`config.mk`:
```
export PLATFORM = asap7
export DESIGN_NAME = vga_bus_writer
export DESIGN_NICKNAME = d
export VERILOG_FILES = /design/src/rtl/vga_bus_pkg.sv /design/src/rtl/vga_bus_req_fifo.sv /design/src/rtl/vga_bus_writer.sv
export SDC_FILE = /design/constraint.sdc
export NUM_CORES = 1
export LEC_CHECK = 0
export BUFFER_PORTS_ARGS = -buffer_cell BUFx3_ASAP7_75t_R
export CORE_MARGIN = 0.75
export CORE_UTILIZATION = 55
export CORNER = TC
export DETAILED_ROUTE_END_ITERATION = 8
export GPL_TIMING_DRIVEN = 0
export MAX_ROUTING_LAYER = M5
export PLACE_DENSITY = 0.81
export SLEW_MARGIN = 20
export SYNTH_ARGS = -nofsm -noshare
export SYNTH_HDL_FRONTEND = slang
export SYNTH_SLANG_ARGS = --single-unit
```
`constraint.sdc`:
```
# times in ps, capacitances in fF
create_clock -name CLK -period 438 [get_ports CLK]
set_input_delay 65.7 -clock CLK [delete_from_list [all_inputs] [get_ports CLK]]
set_output_delay 65.7 -clock CLK [all_outputs]
set_load 0.5 [all_outputs]
```
`src/rtl/vga_bus_pkg.sv`:
```
`default_nettype none
// +------------------------------------------------------------------------+
// | vga_bus_pkg: shared constants, state encoding and request entry type   |
// | for the VGA bus writer. Fill support: VGA_BUS_WRITER_FILL_EN.          |
// | Revision: 1.0                                                          |
// +------------------------------------------------------------------------+
package vga_bus_pkg;

    localparam logic [7:0] DEF_ADDR_X    = 8'hB0;
    localparam logic [7:0] DEF_ADDR_Y    = 8'hB1;
    localparam logic [7:0] DEF_ADDR_DATA = 8'hB2;

    localparam int SCREEN_W = 160;
    localparam int SCREEN_H = 120;

    localparam logic [2:0] ST_IDLE   = 3'd0;
    localparam logic [2:0] ST_SEND_X = 3'd1;
    localparam logic [2:0] ST_SEND_Y = 3'd2;
    localparam logic [2:0] ST_SEND_D = 3'd3;
`ifdef VGA_BUS_WRITER_FILL_EN
    localparam logic [2:0] ST_NEXT   = 3'd4;

    // Fill cursors walk past the screen edge, so they need the 9th bit
    localparam int CUR_XW = 9;
    localparam int CUR_YW = 9;
`else
    localparam int CUR_XW = 8;
    localparam int CUR_YW = 7;
`endif

    typedef struct packed {
`ifdef VGA_BUS_WRITER_FILL_EN
        logic [6:0] h;
        logic [7:0] w;
        logic       fill;
`endif
        logic       pixel;
        logic [6:0] y;
        logic [7:0] x;
    } req_t;

    function automatic logic in_screen(input logic [8:0] cx, input logic [8:0] cy);
        return (cx < 9'(SCREEN_W)) && (cy < 9'(SCREEN_H));
    endfunction

endpackage
`default_nettype wire

```
`src/rtl/vga_bus_req_fifo.sv`:
```
`default_nettype none
// +------------------------------------------------------------------------+
// | vga_bus_req_fifo: request queue with registered full/empty flags.      |
// | Revision: 1.0                                                          |
// +------------------------------------------------------------------------+
module vga_bus_req_fifo #(
    parameter int WIDTH = 16,
    parameter int DEPTH = 4
) (
    input  logic             clk,
    input  logic             rst,
    input  logic             push,
    input  logic [WIDTH-1:0] wr_data,
    input  logic             pop,
    output logic [WIDTH-1:0] rd_data,
    output logic             full,
    output logic             empty
);
    localparam int AW = $clog2(DEPTH);

    logic [WIDTH-1:0] mem [DEPTH];
    logic [AW-1:0]    wr_ptr;
    logic [AW-1:0]    rd_ptr;
    logic             do_push;
    logic             do_pop;

    assign do_push = push && !full;
    assign do_pop  = pop && !empty;
    assign rd_data = mem[rd_ptr];

    always_ff @(posedge clk) begin
        if (do_push) begin
            mem[wr_ptr] <= wr_data;
        end
    end

    // Pointers wrap naturally because DEPTH is a power of two
    always_ff @(posedge clk or posedge rst) begin
        if (rst) begin
            wr_ptr <= '0;
            rd_ptr <= '0;
            full   <= 1'b0;
            empty  <= 1'b1;
        end else begin
            if (do_push) begin
                wr_ptr <= wr_ptr + AW'(1);
            end
            if (do_pop) begin
                rd_ptr <= rd_ptr + AW'(1);
            end
            case ({do_push, do_pop})
                2'b10: begin
                    empty <= 1'b0;
                    full  <= ((wr_ptr + AW'(1)) == rd_ptr);
                end
                2'b01: begin
                    full  <= 1'b0;
                    empty <= ((rd_ptr + AW'(1)) == wr_ptr);
                end
                default: ;
            endcase
        end
    end

endmodule
`default_nettype wire

```
`src/rtl/vga_bus_writer.sv`:
```
`default_nettype none
// +------------------------------------------------------------------------+
// | vga_bus_writer: queues pixel requests and writes X/Y/DATA registers    |
// | over a granted bus. Rectangle fill: VGA_BUS_WRITER_FILL_EN. Rev 1.0    |
// +------------------------------------------------------------------------+
module vga_bus_writer
    import vga_bus_pkg::*;
#(
    parameter logic [7:0] ADDR_X     = DEF_ADDR_X,
    parameter logic [7:0] ADDR_Y     = DEF_ADDR_Y,
    parameter logic [7:0] ADDR_DATA  = DEF_ADDR_DATA,
    parameter int         FIFO_DEPTH = 4
) (
    input  logic       CLK,
    input  logic       RESET,
    input  logic       REQ_VALID,
    output logic       REQ_READY,
    input  logic [7:0] REQ_X,
    input  logic [6:0] REQ_Y,
    input  logic       REQ_PIXEL,
`ifdef VGA_BUS_WRITER_FILL_EN
    input  logic       REQ_FILL,
    input  logic [7:0] REQ_W,
    input  logic [6:0] REQ_H,
`endif
    input  logic       BUS_GRANT,
    output logic [7:0] BUS_ADDR,
    output logic [7:0] BUS_DATA,
    output logic       BUS_WE,
    output logic       BUSY
);

    req_t              push_req;
    req_t              head;
    logic              fifo_full;
    logic              fifo_empty;
    logic              pop;
    logic [2:0]        state;
    logic [2:0]        state_nx;
    logic [2:0]        head_clip;
    logic [8:0]        head_x9;
    logic [8:0]        head_y9;
    logic [CUR_XW-1:0] cur_x;
    logic [CUR_YW-1:0] cur_y;
    logic              pixel;
    logic [7:0]        last_x;
    logic [6:0]        last_y;
    logic              last_x_vld;
    logic              last_y_vld;

    // First state for a pixel: redundant coordinate writes are skipped entirely
    function automatic logic [2:0] first_state(
        input logic [8:0] cx,
        input logic [8:0] cy,
        input logic [2:0] clip_state,
        input logic [7:0] lx,
        input logic       lxv,
        input logic [6:0] ly,
        input logic       lyv
    );
        if (!in_screen(cx, cy)) return clip_state;
        if (!(lxv && lx == cx[7:0])) return ST_SEND_X;
        if (!(lyv && ly == cy[6:0])) return ST_SEND_Y;
        return ST_SEND_D;
    endfunction

    always_comb begin
        push_req       = '0;
        push_req.x     = REQ_X;
        push_req.y     = REQ_Y;
        push_req.pixel = REQ_PIXEL;
`ifdef VGA_BUS_WRITER_FILL_EN
        push_req.fill  = REQ_FILL;
        push_req.w     = REQ_W;
        push_req.h     = REQ_H;
`endif
    end

    vga_bus_req_fifo #(
        .WIDTH ($bits(req_t)),
        .DEPTH (FIFO_DEPTH)
    ) u_fifo (
        .clk     (CLK),
        .rst     (RESET),
        .push    (REQ_VALID),
        .wr_data (push_req),
        .pop     (pop),
        .rd_data (head),
        .full    (fifo_full),
        .empty   (fifo_empty)
    );

    assign head_x9 = {1'b0, head.x};
    assign head_y9 = {2'b0, head.y};

`ifdef VGA_BUS_WRITER_FILL_EN
    logic       fill_act;
    logic [8:0] org_x;
    logic [8:0] end_x;
    logic [8:0] end_y;
    logic [8:0] nx;
    logic [8:0] adv_x;
    logic [8:0] adv_y;
    logic       row_end;
    logic       adv_done;
    logic [7:0] w_eff;
    logic [6:0] h_eff;

    assign head_clip = head.fill ? ST_NEXT : ST_IDLE;
    assign w_eff     = (head.w == 8'd0) ? 8'd1 : head.w;
    assign h_eff     = (head.h == 7'd0) ? 7'd1 : head.h;

    always_comb begin
        nx       = cur_x + 9'd1;
        row_end  = (nx >= end_x);
        adv_x    = row_end ? org_x : nx;
        adv_y    = row_end ? (cur_y + 9'd1) : cur_y;
        adv_done = row_end && ((cur_y + 9'd1) >= end_y);
    end
`else
    assign head_clip = ST_IDLE;
`endif

    // The queue holds requests while the bus is unavailable
    always_comb begin
        state_nx = state;
        pop      = 1'b0;
        case (state)
            ST_IDLE: begin
                if (!fifo_empty && BUS_GRANT) begin
                    pop      = 1'b1;
                    state_nx = first_state(head_x9, head_y9, head_clip,
                                           last_x, last_x_vld, last_y, last_y_vld);
                end
            end
            ST_SEND_X: begin
                if (BUS_GRANT) begin
                    state_nx = (last_y_vld && last_y == cur_y[6:0]) ? ST_SEND_D : ST_SEND_Y;
                end
            end
            ST_SEND_Y: begin
                if (BUS_GRANT) begin
                    state_nx = ST_SEND_D;
                end
            end
            ST_SEND_D: begin
                if (BUS_GRANT) begin
`ifdef VGA_BUS_WRITER_FILL_EN
                    state_nx = fill_act ? ST_NEXT : ST_IDLE;
`else
                    state_nx = ST_IDLE;
`endif
                end
            end
`ifdef VGA_BUS_WRITER_FILL_EN
            ST_NEXT: begin
                state_nx = adv_done ? ST_IDLE
                         : first_state(adv_x, adv_y, ST_NEXT,
                                       last_x, last_x_vld, last_y, last_y_vld);
            end
`endif
            default: state_nx = ST_IDLE;
        endcase
    end

    always_ff @(posedge CLK or posedge RESET) begin
        if (RESET) begin
            state      <= ST_IDLE;
            cur_x      <= '0;
            cur_y      <= '0;
            pixel      <= 1'b0;
            last_x     <= '0;
            last_y     <= '0;
            last_x_vld <= 1'b0;
            last_y_vld <= 1'b0;
`ifdef VGA_BUS_WRITER_FILL_EN
            fill_act   <= 1'b0;
            org_x      <= '0;
            end_x      <= '0;
            end_y      <= '0;
`endif
        end else begin
            state <= state_nx;
            if (pop) begin
                cur_x <= CUR_XW'(head.x);
                cur_y <= CUR_YW'(head.y);
                pixel <= head.pixel;
`ifdef VGA_BUS_WRITER_FILL_EN
                fill_act <= head.fill;
                org_x    <= head_x9;
                end_x    <= head_x9 + {1'b0, w_eff};
                end_y    <= head_y9 + {2'b0, h_eff};
`endif
            end
`ifdef VGA_BUS_WRITER_FILL_EN
            if (state == ST_NEXT) begin
                cur_x <= adv_x;
                cur_y <= adv_y;
            end
`endif
            if (BUS_GRANT && state == ST_SEND_X) begin
                last_x     <= cur_x[7:0];
                last_x_vld <= 1'b1;
            end
            if (BUS_GRANT && state == ST_SEND_Y) begin
                last_y     <= cur_y[6:0];
                last_y_vld <= 1'b1;
            end
        end
    end

    always_comb begin
        BUS_WE   = 1'b0;
        BUS_ADDR = '0;
        BUS_DATA = '0;
        if (BUS_GRANT) begin
            case (state)
                ST_SEND_X: begin
                    BUS_WE   = 1'b1;
                    BUS_ADDR = ADDR_X;
                    BUS_DATA = cur_x[7:0];
                end
                ST_SEND_Y: begin
                    BUS_WE   = 1'b1;
                    BUS_ADDR = ADDR_Y;
                    BUS_DATA = {1'b0, cur_y[6:0]};
                end
                ST_SEND_D: begin
                    BUS_WE   = 1'b1;
                    BUS_ADDR = ADDR_DATA;
                    BUS_DATA = {7'b0, pixel};
                end
                default: ;
            endcase
        end
    end

    assign REQ_READY = !RESET && !fifo_full;
    assign BUSY      = !fifo_empty || (state != ST_IDLE);

endmodule
`default_nettype wire

```
**Word-level counts from Yosys, hierarchy flattened**

Memory sizes are Yosys's and may differ from the RTL's.
Index checks and enable logic that the tools add are counted.

- Add/sub/neg operators: 2
- Order comparisons: 2
- Equal/unequal tests: 14
- Multiplexer cells: 36
- Reduce and logical (&&, ||, !) cells: 19

Operators by type and width:

| operator | count |
|---|---|
| one-hot mux 8 bit (3 select lines) | 2 |
| two-way mux 3 bit | 10 |
| two-way mux 1 bit | 19 |
| two-way mux 8 bit | 2 |
| equality test 7 bit | 2 |
| one-hot mux 3 bit (4 select lines) | 1 |
| logical AND 1 bit | 10 |
| equality test 8 bit | 1 |
| < comparator 8 bit, second input constant | 1 |
| inequality test 2 bit, second input constant | 4 |
| < comparator 7 bit, second input constant | 1 |
| equality test 3 x 2 -> 1 bit, second input constant | 2 |
| adder 2 x 1 -> 2 bit, second input constant | 2 |
| equality test 2 bit | 2 |
| one-hot mux 1 bit (2 select lines) | 2 |
| AND reduction 4 bit | 1 |
| equality test 3 x 1 -> 1 bit, second input constant | 1 |
| zero test 1 bit | 3 |
| zero test 3 bit | 1 |
| nonzero test 3 bit | 1 |
| OR reduction 3 bit | 1 |
| equality test 2 x 1 -> 1 bit, second input constant | 1 |
| equality test 2 bit, second input constant | 1 |
| nonzero test 2 bit | 1 |
| logical OR 1 bit | 1 |

- Register bits: 42
- Bits in writable memories: 64
- Bits of input ports: 20
- Output and inout bits: 19
- Word-level logic and storage cells: 86
- Memories: 1

Memories:

| name | depth | width | read ports | clocked after memory_dff | wr ports | line | source |
|---|---|---|---|---|---|---|---|
| u_fifo.mem | 4 | 16 | 1 | 0 | 1 | vga_bus_req_fifo.sv:21 | `logic [WIDTH-1:0] mem [DEPTH];` |

**Logic depth before layout (Yosys ltp)**

Gate-level depths: netlist of run 1.
An unclocked memory read counts as a cell.

- Depth after elaboration: 18
- Gate-level depth with buffers: 9
- Mapped depth without buffers: 7

**Modules after synthesis**

From an unflattened synthesis of run 1, not the netlist that was laid out.

- Cells, all modules: 573
- Area total of the unflattened synthesis: 77.405 sq um

Modules (own cells, without submodules):

| module | times used | cells each | area each (sq um) | sequential area each (sq um) |
|---|---|---|---|---|
| vga_bus_req_fifo | 1 | 384 | 48.201 | 20.937 |
| vga_bus_writer | 1 | 189 | 29.204 | 13.268 |

**Worst setup path after synthesis of run 1**

Ideal clock, no wire load.

- Path type: reg2reg
- From: reg u_fifo.rd_ptr[0]
- To: reg state[1]
- Library setup time: 18.8 ps
- Arrival time: 297.1 ps
- Required time: 419.2 ps
- Slack: 122.0 ps
- Stages on the path, launching flop included: 9
- Buffers on the path: 2
- Period minus slack after synthesis: 316.0 ps
- Path through: DFFASRHQNx1 BUFx12f BUFx3 OA211x2 AO21x1 XOR2x2 AND3x1 AND5x1 OA21x2

- Cells in the longest elaborated chain, start to end: 13
- Elaborated cells on any way between the ends: 27
- Those cells by class: order compare (2); eq/ne (2); mux (19); reduce/logical (3); memory (1)

Ends and longest elaborated chain:

| element | line | source |
|---|---|---|
| from (decl) | vga_bus_req_fifo.sv:23 | `logic [AW-1:0] rd_ptr;` |
| from (signal assigned) | vga_bus_req_fifo.sv:49 | `rd_ptr <= rd_ptr + AW'(1);` |
| memory read (4 x 16 bit) (*) | -- |  |
| equality test 7 bit | vga_bus_writer.sv:63 | `if (!(lyv && ly == cy[6:0])) return ST_SEND_Y;` |
| logical AND 1 bit | vga_bus_writer.sv:63 |  |
| two-way mux 1 bit (2 in a row) | vga_bus_writer.sv:63 |  |
| two-way mux 1 bit | vga_bus_writer.sv:62 | `if (!(lxv && lx == cx[7:0])) return ST_SEND_X;` |
| two-way mux 1 bit | vga_bus_writer.sv:130 | `if (!fifo_empty && BUS_GRANT) begin` |
| two-way mux 1 bit | vga_bus_writer.sv:128 | `case (state)` |
| two-way mux 3 bit | vga_bus_writer.sv:64 | `return ST_SEND_D;` |
| two-way mux 3 bit | vga_bus_writer.sv:63 |  |
| two-way mux 3 bit (*) | vga_bus_writer.sv:62 |  |
| two-way mux 3 bit (*) | vga_bus_writer.sv:130 |  |
| one-hot mux 3 bit (4 select lines) (*) | vga_bus_writer.sv:128 |  |
| to (signal assigned) | vga_bus_writer.sv:183 | `state <= state_nx;` |
| to (decl) | vga_bus_writer.sv:38 | `logic [2:0] state;` |

Every way passes the cells marked *; elsewhere a longest branch is shown, timed or not. The select of a mux whose other input is x is not followed.
A chain may end at the register's enable or synchronous reset.

**Worst setup path after layout of run 1**

- From: reg state[1]
- To: out BUS_DATA[6]

- Cells in the longest elaborated chain, start to end: 3
- Elaborated cells on any way between the ends: 5
- Those cells by class: eq/ne (3); mux (2)

Ends and longest elaborated chain:

| element | line | source |
|---|---|---|
| equality test 3 x 2 -> 1 bit or equality test 3 x 1 -> 1 bit (tied branches) | vga_bus_writer.sv:217 | `case (state)` |
| one-hot mux 8 bit (3 select lines) (*) | vga_bus_writer.sv:217 |  |
| two-way mux 8 bit (*) | vga_bus_writer.sv:216 | `if (BUS_GRANT) begin` |
| to (decl) | vga_bus_writer.sv:28 | `output logic [7:0] BUS_DATA,` |

Every way passes the cells marked *; elsewhere a longest branch is shown, timed or not.

==> results of run 1 <==
==> Yosys cell counts, types with 6 or more instances <==
master	instances	area [um^2]
INVx1	36	1.57
OA21x2	26	2.65
XNOR2x2	6	0.962
NAND2x1	45	3.94
OA211x2	23	2.68
XOR2x2	12	1.92
OAI22x1	6	0.875
OR2x2	10	0.875
DFFASRHQNx1	41	15.5
OR3x1	6	0.525
AO21x1	75	6.56
BUFx2	32	2.33
AOI21x1	21	2.45
AND2x2	22	1.92
AND3x1	9	0.787
DFFHQNx1	64	18.7
NOR2x1	68	5.95
==> flip-flops by register name (all words and copies together), names as in the netlist <==
| register | count |
|---|---|
| u_fifo.mem | 64 |
| cur_x | 8 |
| last_x | 8 |
| cur_y | 7 |
| last_y | 7 |
| state | 2 |
| u_fifo.rd_ptr | 2 |
| u_fifo.wr_ptr | 2 |
| last_x_vld | 1 |
| last_y_vld | 1 |
| pixel | 1 |
| u_fifo.empty | 1 |
| u_fifo.full | 1 |
==> worst max-delay path: cells and delay by family (launching register included) <==
family | cells | cell delay [ps]
AOI/OAI and AO/OA | 1 | 25
and+or+nand+nor | 1 | 31
buffers and inverters | 5 | 150
DFF | 1 | 59
==> how the worst max path moves through the flow <==
stage / startpoint / to / slack [ps] / cells past startpoint
CTS: state[1] / BUS_DATA[6] / 39 / 7
global route: state[0] / BUS_DATA[6] / 27 / 7
floorplan: u_fifo.rd_ptr[0] / state[1] / 122 / 8
detailed placement: u_fifo.rd_ptr[1] / state[1] / 76 / 8
finish: state[1] / BUS_DATA[6] / 35 / 7
global placement: RESET / REQ_READY / 61 / 4
==> logic make-up after synthesis <==
family,after synthesis
flops,105
compound gates,158
buf+inv,77
simple gates,172
xor+xnor,26
other cells,2
==> per-layer routing <==
metal	vias to the layer above	track usage	wire length (um)
M1	1901	-	-
M2	2726	0.249	564
M3	294	0.220	740
M4	24	0.0298	142
M5	0	0.0167	19
M6	0	-	0
M7	-	-	0
==> per-stage QoR <==
| stage | worst slack, ps | hold WS, ps | instance area (um^2) |
|---|---|---|---|
| 3_3_place_gp | 60.6 | 56.2 | 82.8 |
| 5_1_grt | 26.8 | 4.11 | 85.3 |
| 4_1_cts | 38.7 | 6.92 | 85.3 |
| 2_1_floorplan | 122 | 53.9 | 77.2 |
| 6_report | 34.8 | 7.97 | 85.3 |
| 3_5_place_dp | 76.4 | 56.8 | 83.1 |
==> layout make-up <==
type	instances	area [um^2]	area share
tie	44	1.92	0.0226
tap	86	2.51	0.0294
timing repair buffer	36	3.38	0.0397
inverter	37	1.65	0.0193
multi-input combinational	356	35.7	0.419
clock buffer	11	1.20	0.0140
sequential	105	34.2	0.401
buffer	40	3.76	0.0441
clock inverter	5	0.933	0.0109
==> power groups by stage <==
stage / combinational, mW / sequential [mW] / clock, mW
floorplan: 0.725 / 0.653 / 0
global placement: 0.826 / 0.668 / 0
detailed placement: 0.839 / 0.671 / 0
CTS: 0.841 / 0.658 / 0.159
global route: 0.879 / 0.668 / 0.167
finish: 0.841 / 0.659 / 0.158
==> results.md, run 1 <==
- Initial Util: 0.557
- Vias in the first global route: 4630
- Seq/Total Area, Yosys: 0.454
- Critical path cell sequence: BUFx2, INVx1, OR3x1, BUFx2, BUFx2, OAI22x1, BUFx3
- Largest net degree at the start of global routing: 26
- CP dominant cell by count: BUFx2
- Max Freq: ~2.5 GHz
- Vias per cell: 6.87
- H-tree depth: 3
- Crit path DAT: 337 ps
- Most frequent cells in the layout: 75 x AO21x1, 68 x NOR2x1, 64 x DFFHQNx1
- CTS sink count: around 110
- Mean Syn Cell Area: 0.140 um^2
- Worst-case reg-to-reg path depth: 8
- Skew-Pair Late Insertion Delay: a little under 70 ps
- Gp weighted congestion: 0.602
- Largest family of logic cells by synthesized area: compound AO/OA/AOI/OAI gates
- Worst-path fanout max: 10
- Clk root buf: BUFx4
- Clk slew on worst S/H paths: 31 ps
- Number of filler cells placed in the layout: approximately 670
- Simple-Gate Fraction of Synth Area: 0.202
- Max cap viols: 0
- R2R Path End: state[1]
- Critical R2R Launch: u_fifo.rd_ptr[1]
- Max-slew violation count: 0
- P per Cell Area: roughly 20000 nW/um^2
- Die extent in x: about 13 um
- Post-synth cell types: 33
- Setup_tns: 0 ps
- Lkg Pwr: 63.7 nW
- Fin crit share: 0.921
- Placed cells: 704
- Type of the tightest min-delay check: input port to async pin
- HPWL after DPL: 1070 um
- CTS tree: done
- Final core occ: 0.630
- Worst Clk Skew: 6.43 ps
- Flop pwr share: 0.397
- Complex-gate fraction of the synthesized area: 0.214
- Final hold violations: 0
- Clock share of power: 0.095
- Classification of the worst setup path: flop to output port
- Die ar.: 174 um^2
- Share of cells above drive strength 1: 0.306
- #FFs+latches synth: 105
- Nets: 649
- Mapped Cells: 540
- Setup crit end kind: output port
- Synthesis warning total: 1
- Routed Antenna Nets: 0
- Final WL: about 1500 um
- Post-CTS sizing: 0
- Worst endpoint required time: 372 ps
- First-pass GRT wire length: 2330 um
- I/O Pins: 39
- Drt initial violations: between 100 and 150
- GRT Residual Overflow: 0
- Total track usage: 0.138
- Adder-Cell Fraction of Synth Area: 0
- Routed via count: 4945
- DR DRC count: 0
- Drt pass-1 iters: 5
- Rows: 43
- Die H: 13.2 um
- # setup viols final: 0
- Status: finished clean
- Startpoint type of the worst setup path: flop
- Worst rel slew slack: 0.725
- Worst path max stage delay: 59 ps
- Setup bufs post-CTS: 0
- P&R area growth vs syn: 13.1%
- Most used DFF post-synth: DFFHQNx1
- Port Buf Inserts: 35
- Layout Cells excl Fill: between 700 and 800
- NetSw: roughly 0.6 mW
- Power Total: 1.66 mW
- Logic pwr share: 0.507
- Core ar.: between 100 and 150 um^2
- Crit path max-delay cell type: DFFASRHQNx1
- Post-CTS Hold Buffers: 0
- Worst-Margin Slew: 87.9 ps
- Clk buf depth: 2
- Area of the mapped netlist: 75.4 um^2
- Ant. Diodes: 0
- Fin crit period: between 400 and 500 ps
- Cell internal pwr: 1.05 mW
- Wire per inst: 2.04 um
- Switching portion of total power: 0.367
- Post-synthesis xor/xnor area fraction: 0.0569
- R2r setup slk: 68 ps
- CTS buffer count: 9
- Most common cell after layout, fill and taps aside: AO21x1
- Async S/R FF share, synth: 0.390
- Peak supply drop: 0.00735 V
- RSZ-0062 raised after global routing: false
Power figures use the tool's default switching activity.
==> inputs of run 2 (changes only) <==
--- a/config.mk
+++ b/config.mk
@@ -9,6 +9,7 @@
 export CORE_MARGIN = 0.75
 export CORE_UTILIZATION = 55
 export CORNER = TC
+export CTS_BUF_LIST = BUFx2_ASAP7_75t_R
 export DETAILED_ROUTE_END_ITERATION = 8
 export GPL_TIMING_DRIVEN = 0
 export MAX_ROUTING_LAYER = M5
==> run 2 against run 1 <==
Compared with the run above: core utilization is 0.56 points higher; flip-flop and latch count stayed put; clock power is 16% lower; sequential share of layout area is 0.35 points lower; via count is 1.4% higher; power is 1.5% lower; final cell count is 2.2% higher; combinational power hardly changed; setup slack worse by 7.8 ps; sequential power hardly changed; fmax is 1.9% lower; wire length is 0.55% higher.
==> results.md, run 2 (synthesis results as in run 1) <==
- Fin crit share: 0.938 (+0.0179)
- HPWL after DPL: 1070 um (unchanged)
- Drt initial violations: 74 (-27%)
- Share of cells above drive strength 1: 0.323 (+0.0171)
- Die H: 13.2 um (unchanged)
- Status: finished clean
- Lkg Pwr: 64.1 nW (+0.59%)
- Skew-Pair Late Insertion Delay: 76 ps (+6 ps)
- Startpoint type of the worst setup path: flop
- Setup bufs post-CTS: 0 (unchanged)
- DR DRC count: 0 (unchanged)
- Final WL: 1470 um (+0.55%)
- Wire per inst: 2.00 um (-1.6%)
- Most frequent cells in the layout: 75 x AO21x1, 68 x NOR2x1, 64 x DFFHQNx1
- R2R Path End: state[1]
- Top Family by Delay on Critical Path: buffers and inverters
- Setup_tns: 0 ps (unchanged)
- Hold Path Depth: 2
- Clk root buf: BUFx2
- GRT Residual Overflow: 0 (unchanged)
- Rows: 43 (unchanged)
- Setup crit end kind: output port
- Biggest register: u_fifo.mem
- Port Buf Inserts: 35 (unchanged)
- Worst endpoint required time: 372 ps (about the same)
- Final hold violations: 0 (unchanged)
- Final core occ: 0.635 (+0.00560)
- Most common cell after layout, fill and taps aside: AO21x1
- Top Layer Used: M5
- Die extent in x: 13.2 um (unchanged)
- Critical R2R Launch: u_fifo.rd_ptr[1]
- Critical path cell sequence: BUFx2, INVx1, OR3x1, BUFx2, BUFx2, OAI22x1, BUFx3
- Worst rel slew slack: 0.725 (about the same)
- Initial Util: 0.557 (unchanged)
- Classification of the worst setup path: flop to output port
- Routed via count: 5015 (+1.4%)
- Max-slew violation count: 0 (unchanged)
- # setup viols final: 0 (unchanged)
- Worst path max stage delay: 64 ps (+5 ps)
- Worst Clk Skew: 10.1 ps (+3.65 ps)
- Crit path max-delay cell type: DFFASRHQNx1
- Post-CTS sizing: 0 (unchanged)
- Crit path DAT: 345 ps (+8 ps)
- Peak supply drop: 0.00744 V (+1.3%)
- Die ar.: 174 um^2 (unchanged)
- Worst-case reg-to-reg path depth: 8 (unchanged)
- CP dominant cell by count: BUFx2
- Max Freq: 2.43 GHz (-1.9%)
- Max FFs per register: 64 (unchanged)
- Largest net degree at the start of global routing: 26 (unchanged)
- Core ar.: 135 um^2 (unchanged)
- Ant. Diodes: 0 (unchanged)
- Fin crit period: 411 ps (+7.84 ps)
- Max cap viols: 0 (unchanged)
- R2r setup slk: 62 ps (-6 ps)
- Vias per cell: 6.81 (-0.79%)
- Nets: 665 (+2.5%)
- P&R area growth vs syn: 14.1%
- Power Total: 1.63 mW (-1.5%)
- Biggest regs: u_fifo.mem (64), cur_x (8), last_x (8)
- P per Cell Area: 19000 nW/um^2 (-2.3%)
- Drt pass-1 iters: 3 (-2)
- CTS sink count: 105 (unchanged)
- Number of filler cells placed in the layout: 676 (+0.75%)
- H-tree depth: 3 (unchanged)
- WL M4: 145 um (+2.1%)
- Vias in the first global route: 4630 (unchanged)
- RSZ-0062 raised after global routing: false
- Worst-path fanout max: 10 (unchanged)
- Worst-Margin Slew: 87.9 ps (-0.0224 ps)
- Clk buf depth: 2 (unchanged)
- CTS buffer count: 9 (unchanged)
- M3 WL post-DR: 750 um (+1.4%)
- Hold wc startpoint: REQ_PIXEL
- Total track usage: 0.139 (+0.000316)
- First-pass GRT wire length: 2340 um (+0.17%)
- Hold-critical path endpoint: u_fifo.mem[1][15]
- Routed Antenna Nets: 0 (unchanged)
- I/O Pins: 39 (unchanged)
- Buf+Inv Stages, Crit Path: 5 (unchanged)
- M2 Routed Length: 558 um (-1.1%)
- Type of the tightest min-delay check: input port to flop
- CTS tree: done
- Gp weighted congestion: 0.602 (unchanged)
- Clk slew on worst S/H paths: 52 ps (+21 ps)
-- run 2: per-layer routing --
metal | track usage | vias up
M6 | - | 0
M3 | 0.220 | 292
M5 | 0.0195 | 0
M4 | 0.0282 | 21
M2 | 0.249 | 2769
M7 | - | -
M1 | - | 1933
-- run 2: layout make-up --
| cell class | count | area, um^2 | share of cell area |
|---|---|---|---|
| Buffer | 40 | 3.76 | 0.0437 |
| Clock buffer | 10 | 0.729 | 0.00847 |
| Clock inverter | 6 | 0.991 | 0.0115 |
| Inverter | 37 | 1.65 | 0.0192 |
| Multi-Input combinational cell | 356 | 35.7 | 0.415 |
| Sequential cell | 105 | 34.2 | 0.398 |
| Tap cell | 86 | 2.51 | 0.0292 |
| Tie cell | 44 | 1.92 | 0.0224 |
| Timing Repair Buffer | 52 | 4.55 | 0.0529 |
-- run 2: report_power, final --
group	internal, mW	leakage [nW]	switching [mW]
registers	0.525	22.5	0.133
clock network	0.0322	1.44	0.101
logic	0.467	40.2	0.375
-- run 2: what timing repair did --
action | CTS | global route
endpoints found under the hold margin | 17 | 59
hold buffers | 1 | 15
endpoints found under the setup margin | 0 | 0
-- run 2: worst max-delay path by stage --
stage                     start           to  slack (ps)  cells after the start
2_1_floorplan  u_fifo.rd_ptr[0]     state[1]         122                      8
3_3_place_gp              RESET    REQ_READY          61                      4
3_5_place_dp   u_fifo.rd_ptr[1]     state[1]          76                      8
4_1_cts                state[1]  BUS_DATA[6]          27                      7
5_1_grt                state[0]  BUS_DATA[6]          13                      7
6_report               state[1]  BUS_DATA[6]          27                      7
-- run 2: per-stage QoR --
stage / hold slack [ps] / cell area, um^2 / std cells / worst slack, ps
after floorplan: 53.9 / 77.2 / 582 / 122
after global placement: 56.2 / 82.8 / 703 / 60.6
after detailed placement: 56.8 / 83.1 / 704 / 76.4
after CTS: 0.685 / 84.9 / 721 / 27.1
after global routing: 0.202 / 86.0 / 736 / 13.2
final: 6.72 / 86.0 / 736 / 27.0
